==> config.mk <==
export PLATFORM = asap7
export DESIGN_NAME = axi_mem_master
export DESIGN_NICKNAME = d
export VERILOG_FILES = /design/src/rtl/axi_mem_master.sv
export SDC_FILE = /design/constraint.sdc
export NUM_CORES = 1
export LEC_CHECK = 0
export BUFFER_PORTS_ARGS = -buffer_cell BUFx2_ASAP7_75t_R
export CAP_MARGIN = 20
export CORE_ASPECT_RATIO = 1.2
export CORE_MARGIN = 1.2
export CORE_UTILIZATION = 45
export CORNER = TC
export CTS_BUF_LIST = BUFx16f_ASAP7_75t_R
export CTS_CLUSTER_DIAMETER = 25
export DETAILED_ROUTE_END_ITERATION = 8
export GPL_ROUTABILITY_DRIVEN = 0
export PLACE_DENSITY_LB_ADDON = 0.1
export SLEW_MARGIN = 0
export SYNTH_ARGS = -nofsm -noshare
export SYNTH_HDL_FRONTEND = slang
export SYNTH_SLANG_ARGS = --single-unit
==> constraint.sdc <==
# times in ps, capacitances in fF
create_clock -name clock -period 740 [get_ports clock]
set_input_delay 111 -clock clock [delete_from_list [all_inputs] [get_ports clock]]
set_output_delay 111 -clock clock [all_outputs]
set_load 1 [all_outputs]
==> src/rtl/axi_mem_master.sv <==
// axi_mem_master: turns single front-end requests into AXI4 transactions.
// One transaction is outstanding at a time: reads are issued as a single
// INCR burst of req_len+1 beats and writes as a single-beat INCR burst.
// Every read beat is forwarded to the response port combinationally in the
// R handshake cycle; a write produces one response when its B beat arrives.
//
// Handshake rule, used on the front end and on every AXI channel: a
// transfer happens on a rising clock edge where valid and ready are both 1.
// A valid, once raised, is held with stable payload until that transfer.
//
// reset is synchronous and active low. While it is low every valid/ready
// output is forced to 0 combinationally, so an abandoned transaction never
// produces a response pulse and never completes a handshake.
module axi_mem_master #(
  parameter logic [3:0] AXI_ID = 4'h0
) (
  input  logic        clock,
  input  logic        reset,

  // Front-end request port
  input  logic        req_valid,
  output logic        req_ready,
  input  logic        req_wen,
  input  logic [31:0] req_addr,
  input  logic [31:0] req_wdata,
  input  logic [3:0]  req_wstrb,
  input  logic [7:0]  req_len,

  // Front-end response port
  output logic        resp_valid,
  output logic [31:0] resp_rdata,
  output logic        resp_last,
  output logic        resp_err,

  // AXI4 write address channel
  input  logic        io_master_awready,
  output logic        io_master_awvalid,
  output logic [31:0] io_master_awaddr,
  output logic [3:0]  io_master_awid,
  output logic [7:0]  io_master_awlen,
  output logic [2:0]  io_master_awsize,
  output logic [1:0]  io_master_awburst,

  // AXI4 write data channel
  input  logic        io_master_wready,
  output logic        io_master_wvalid,
  output logic [31:0] io_master_wdata,
  output logic [3:0]  io_master_wstrb,
  output logic        io_master_wlast,

  // AXI4 write response channel
  output logic        io_master_bready,
  input  logic        io_master_bvalid,
  input  logic [1:0]  io_master_bresp,
  input  logic [3:0]  io_master_bid,

  // AXI4 read address channel
  input  logic        io_master_arready,
  output logic        io_master_arvalid,
  output logic [31:0] io_master_araddr,
  output logic [3:0]  io_master_arid,
  output logic [7:0]  io_master_arlen,
  output logic [2:0]  io_master_arsize,
  output logic [1:0]  io_master_arburst,

  // AXI4 read data channel
  output logic        io_master_rready,
  input  logic        io_master_rvalid,
  input  logic [1:0]  io_master_rresp,
  input  logic [31:0] io_master_rdata,
  input  logic        io_master_rlast,
  input  logic [3:0]  io_master_rid,

  // Current FSM state, for monitors and debug
  output logic [2:0]  state_dbg
);

  typedef enum logic [2:0] {
    S_IDLE  = 3'd0,
    S_RADDR = 3'd1,
    S_RDATA = 3'd2,
    S_WADDR = 3'd3,
    S_WRESP = 3'd4
  } state_t;

  localparam logic [2:0] AXSIZE_4B = 3'b010;
  localparam logic [1:0] BURST_INC = 2'b01;

  state_t      state_q, state_d;
  logic [31:0] addr_q;
  logic [31:0] wdata_q;
  logic [3:0]  wstrb_q;
  logic [7:0]  len_q;
  logic [7:0]  cnt_q, cnt_d;
  logic        aw_done_q, aw_done_d;
  logic        w_done_q, w_done_d;
  logic        accept;
  logic        beat_at_len;
  logic        aw_fire;
  logic        w_fire;

  // The beat counter reaching the requested length marks the expected last beat.
  assign beat_at_len = (cnt_q == len_q);
  assign aw_fire     = !aw_done_q && io_master_awready;
  assign w_fire      = !w_done_q && io_master_wready;

  // Request payload is captured at acceptance and only changes at the next
  // acceptance, which keeps every AR/AW/W field stable while its valid is up.
  // The transfer direction is recorded by the state the FSM moves into.
  assign io_master_araddr  = addr_q;
  assign io_master_arid    = AXI_ID;
  assign io_master_arlen   = len_q;
  assign io_master_arsize  = AXSIZE_4B;
  assign io_master_arburst = BURST_INC;

  assign io_master_awaddr  = addr_q;
  assign io_master_awid    = AXI_ID;
  assign io_master_awlen   = 8'd0;
  assign io_master_awsize  = AXSIZE_4B;
  assign io_master_awburst = BURST_INC;

  assign io_master_wdata   = wdata_q;
  assign io_master_wstrb   = wstrb_q;
  assign io_master_wlast   = 1'b1;

  assign state_dbg = state_q;

  // State register, beat counter, write-handshake flags and request capture.
  always_ff @(posedge clock) begin
    if (!reset) begin
      state_q   <= S_IDLE;
      cnt_q     <= 8'd0;
      aw_done_q <= 1'b0;
      w_done_q  <= 1'b0;
      addr_q    <= 32'd0;
      wdata_q   <= 32'd0;
      wstrb_q   <= 4'd0;
      len_q     <= 8'd0;
    end else begin
      state_q   <= state_d;
      cnt_q     <= cnt_d;
      aw_done_q <= aw_done_d;
      w_done_q  <= w_done_d;
      if (accept) begin
        addr_q  <= req_addr;
        wdata_q <= req_wdata;
        wstrb_q <= req_wstrb;
        len_q   <= req_len;
      end
    end
  end

  // Next-state logic and all handshake/response outputs, forced idle in reset.
  always_comb begin
    state_d           = state_q;
    cnt_d             = cnt_q;
    aw_done_d         = aw_done_q;
    w_done_d          = w_done_q;
    accept            = 1'b0;
    req_ready         = 1'b0;
    resp_valid        = 1'b0;
    resp_rdata        = 32'd0;
    resp_last         = 1'b0;
    resp_err          = 1'b0;
    io_master_arvalid = 1'b0;
    io_master_rready  = 1'b0;
    io_master_awvalid = 1'b0;
    io_master_wvalid  = 1'b0;
    io_master_bready  = 1'b0;

    if (reset) begin
      unique case (state_q)
        S_IDLE: begin
          req_ready = 1'b1;
          if (req_valid) begin
            accept    = 1'b1;
            cnt_d     = 8'd0;
            aw_done_d = 1'b0;
            w_done_d  = 1'b0;
            state_d   = req_wen ? S_WADDR : S_RADDR;
          end
        end

        S_RADDR: begin
          io_master_arvalid = 1'b1;
          if (io_master_arready) begin
            state_d = S_RDATA;
          end
        end

        S_RDATA: begin
          io_master_rready = 1'b1;
          if (io_master_rvalid) begin
            resp_valid = 1'b1;
            resp_rdata = io_master_rdata;
            // The burst ends at the slave's rlast or at the requested length,
            // whichever comes first; disagreement between the two is an error.
            resp_last  = io_master_rlast || beat_at_len;
            resp_err   = (io_master_rresp != 2'b00) ||
                         (io_master_rid != AXI_ID) ||
                         (io_master_rlast != beat_at_len);
            cnt_d      = cnt_q + 8'd1;
            if (io_master_rlast || beat_at_len) begin
              state_d = S_IDLE;
            end
          end
        end

        S_WADDR: begin
          // AW and W are independent channels: each valid drops after its own
          // transfer and the FSM waits until both have completed.
          io_master_awvalid = !aw_done_q;
          io_master_wvalid  = !w_done_q;
          if ((aw_done_q || aw_fire) && (w_done_q || w_fire)) begin
            aw_done_d = 1'b0;
            w_done_d  = 1'b0;
            state_d   = S_WRESP;
          end else begin
            aw_done_d = aw_done_q || aw_fire;
            w_done_d  = w_done_q || w_fire;
          end
        end

        S_WRESP: begin
          io_master_bready = 1'b1;
          if (io_master_bvalid) begin
            resp_valid = 1'b1;
            resp_last  = 1'b1;
            resp_err   = (io_master_bresp != 2'b00) || (io_master_bid != AXI_ID);
            state_d    = S_IDLE;
          end
        end

        default: begin
          state_d = S_IDLE;
        end
      endcase
    end
  end

endmodule

==> run metrics <==
status completed; worst r2r src state_dbg[2]; CTS tree built; vias in the first global route 5442; Detail Placement HPWL 1420 um; clk_skew 3.55 ps; share of power burned in registers 31.5%; sequential fraction of the synthesis area 39.7%; Worst Path Arrival 369 ps; setup_tns 0 ps; Bufs and invs on worst path 2; power per cell area 8670 mW/mm^2; crit end category output pin; critical path's slowest cell AND3x1; total track usage 10.0%; dpl cells 862; Final Non-Filler Cells 878; Worst Hold Path Cells 1; htree depth 3; Seq cells post-synth 89; clk buf depth 2; DR WL/cell 2.05 um; Layout fillers 769; first-pass GRT wire length 2720 um; clk sinks 89; Final period util 64.8%; FP Rows 48; cell repeated most along the worst path BUFx2; Worst R2R Setup Slack 341 ps; Final Power 0.757 mW; most common cell after layout, fill and taps aside BUFx2; worst hold slack 62.7 ps; Setup WS pre-CTS 266 ps; most frequent cells in the layout 281 x BUFx2, 89 x INVx1, 89 x DFFHQNx1; Setup WS post-layout 260 ps; worst setup path endpoint resp_valid; Synthesis Warnings 1; via count 5517; clock buffer count from CTS 9; DRT Pass-1 Iters 4; Leakage 81.0 nW; antenna viol nets, final 0; Worst-Margin Slew 252 ps; cell family with most CP delay simple AND/OR/NAND/NOR gates; Critical Path Fanout Max 35; Mapped Avg Cell Area 0.119 um^2; I/O Buffers 281; critical path's largest stage delay 124 ps; Crit Reg-Reg Endpoint w_done_q; WP depth 5; cell breakdown of the critical path BUFx2 -> AND3x1 -> AND2x2 -> AO21x1 -> BUFx2; # diodes 0; top_reg_cell synth DFFHQNx1; Initial Utilization 46.2%; Die Wd 13.4 um; gr ovfl total 0; worst skew pair latency 48 ps; DRT Wirelength 1800 um; crit path kind in -> out; clock transition at the registers of the reported paths 12 ps; Pint 0.527 mW; Max Clk Rate 2090 MHz; Peak VDD IR 4240 uV; die area 209 um^2; Tmin final 480 ps; vias per std cell 6.28; nets 907; Comb pwr share 45.3%; largest net degree at the start of global routing 77; Switching Power 0.229 mW; MaxCap Viol Count 0; clock root cell BUFx16f; setup repair after global routing missed its margin no; setup repair bufs after CTS 0; Syn Inst Count 551; clock network power share 23.1%; FFs w/ async S/R, synth 0%; Worst Setup SP reset; I/O Pins 309; area growth from synthesis to layout 33.6%; Net Sw Frac 30.3%; # DRC 0; fraction of layout cells with a size suffix above 1 61.6%; Rel. slew slack 21.4%; Post-CTS Resized 0; Synth Cell Area 65.3 um^2; die extent in y 15.6 um; Tightest Hold Check Type reg -> reg; worst r2r path cells 6; Slew Limit Fails 0; final hold vios 0; CP Data Required Time 629 ps; Synth cell types 31; Setup Viol. Count Final 0; cts hold-fix bufs 0; core area 141 um^2; startpoint types primary input; DR iter-0 viols 137
-- through the flow --
step	area [um^2]	utilization [%]
4_1_cts	87.3	61.7
2_1_floorplan	66.4	-
3_3_place_gp	83.1	58.8
6_report	87.3	61.7
3_5_place_dp	83.1	58.8
5_1_grt	87.3	61.7
-- logic make-up (layout without fill, tap and decap cells) --
kind of cell / Yosys count / count (layout) / synth area share (%)
buffers and inverters: 183 / 389 / 16.6
XOR/XNOR: 12 / 12 / 2.97
other: 2 / 27 / 0.134
flip-flops: 89 / 89 / 39.7
AO/OA/AOI/OAI: 103 / 103 / 18.5
AND/OR/NAND/NOR: 162 / 162 / 22.1
-- layout make-up --
class	count	area, um^2	share of cell area, %
flip-flops and latches	89	26.0	29.7
tie cells	27	1.18	1.35
repair buffers	284	20.8	23.8
clock inverters	4	0.321	0.368
well taps	96	2.80	3.21
inverters	89	3.91	4.48
clock buffers	12	3.85	4.41
multi-input cells	277	28.5	32.6
-- power groups by stage --
stage	logic, mW	registers (mW)	clock network (mW)
final	0.343	0.239	0.175
after global routing	0.362	0.241	0.181
after global placement	0.341	0.243	0
after CTS	0.346	0.239	0.177
after floorplan	0.269	0.239	0
after detailed placement	0.344	0.243	0
-- sequential cells by signal, indices dropped and copies added, names as in the netlist --
signal and count:
io_master_araddr 32, io_master_wdata 32, cnt_q 8, io_master_arlen 8, io_master_wstrb 4, state_dbg 3, aw_done_q 1, w_done_q 1
-- cells in the mapped netlist, drive strengths merged (2+ instances only) --
| library cell | instances | area share, % |
|---|---|---|
| NAND2 | 7 | 0.94 |
| OA211 | 79 | 14 |
| AOI211 | 2 | 0.54 |
| AO32 | 2 | 0.36 |
| OR3 | 5 | 0.67 |
| OR2 | 76 | 10 |
| INV | 89 | 6.0 |
| DFFHQN | 89 | 40 |
| OAI21 | 2 | 0.36 |
| OR4 | 5 | 0.78 |
| XNOR2 | 12 | 3.0 |
| AO21 | 7 | 0.94 |
| NOR2 | 7 | 0.94 |
| BUF | 94 | 11 |
| AND2 | 7 | 0.94 |
| AND4 | 6 | 0.96 |
| OA21 | 6 | 0.94 |
| AND3 | 48 | 6.4 |
-- worst min-delay path by stage --
stage                    from         to  slack [ps]
finish              aw_done_q  aw_done_q          63
global route        aw_done_q  aw_done_q          67
CTS                 aw_done_q  aw_done_q          62
detailed placement  aw_done_q  aw_done_q          62
global placement    aw_done_q  aw_done_q          60
floorplan           aw_done_q  aw_done_q          57
-- routing by layer --
| layer | vias up | routed length, um | global-route usage (%) |
|---|---|---|---|
| M7 | - | 0 | 0 |
| M6 | 0 | 0 | 0 |
| M4 | 146 | 269 | 6.84 |
| M3 | 438 | 767 | 18.4 |
| M1 | 2164 | - | - |
| M2 | 2769 | 605 | 19.2 |
| M5 | 0 | 157 | 5.26 |
Power figures use the tool's default switching activity.
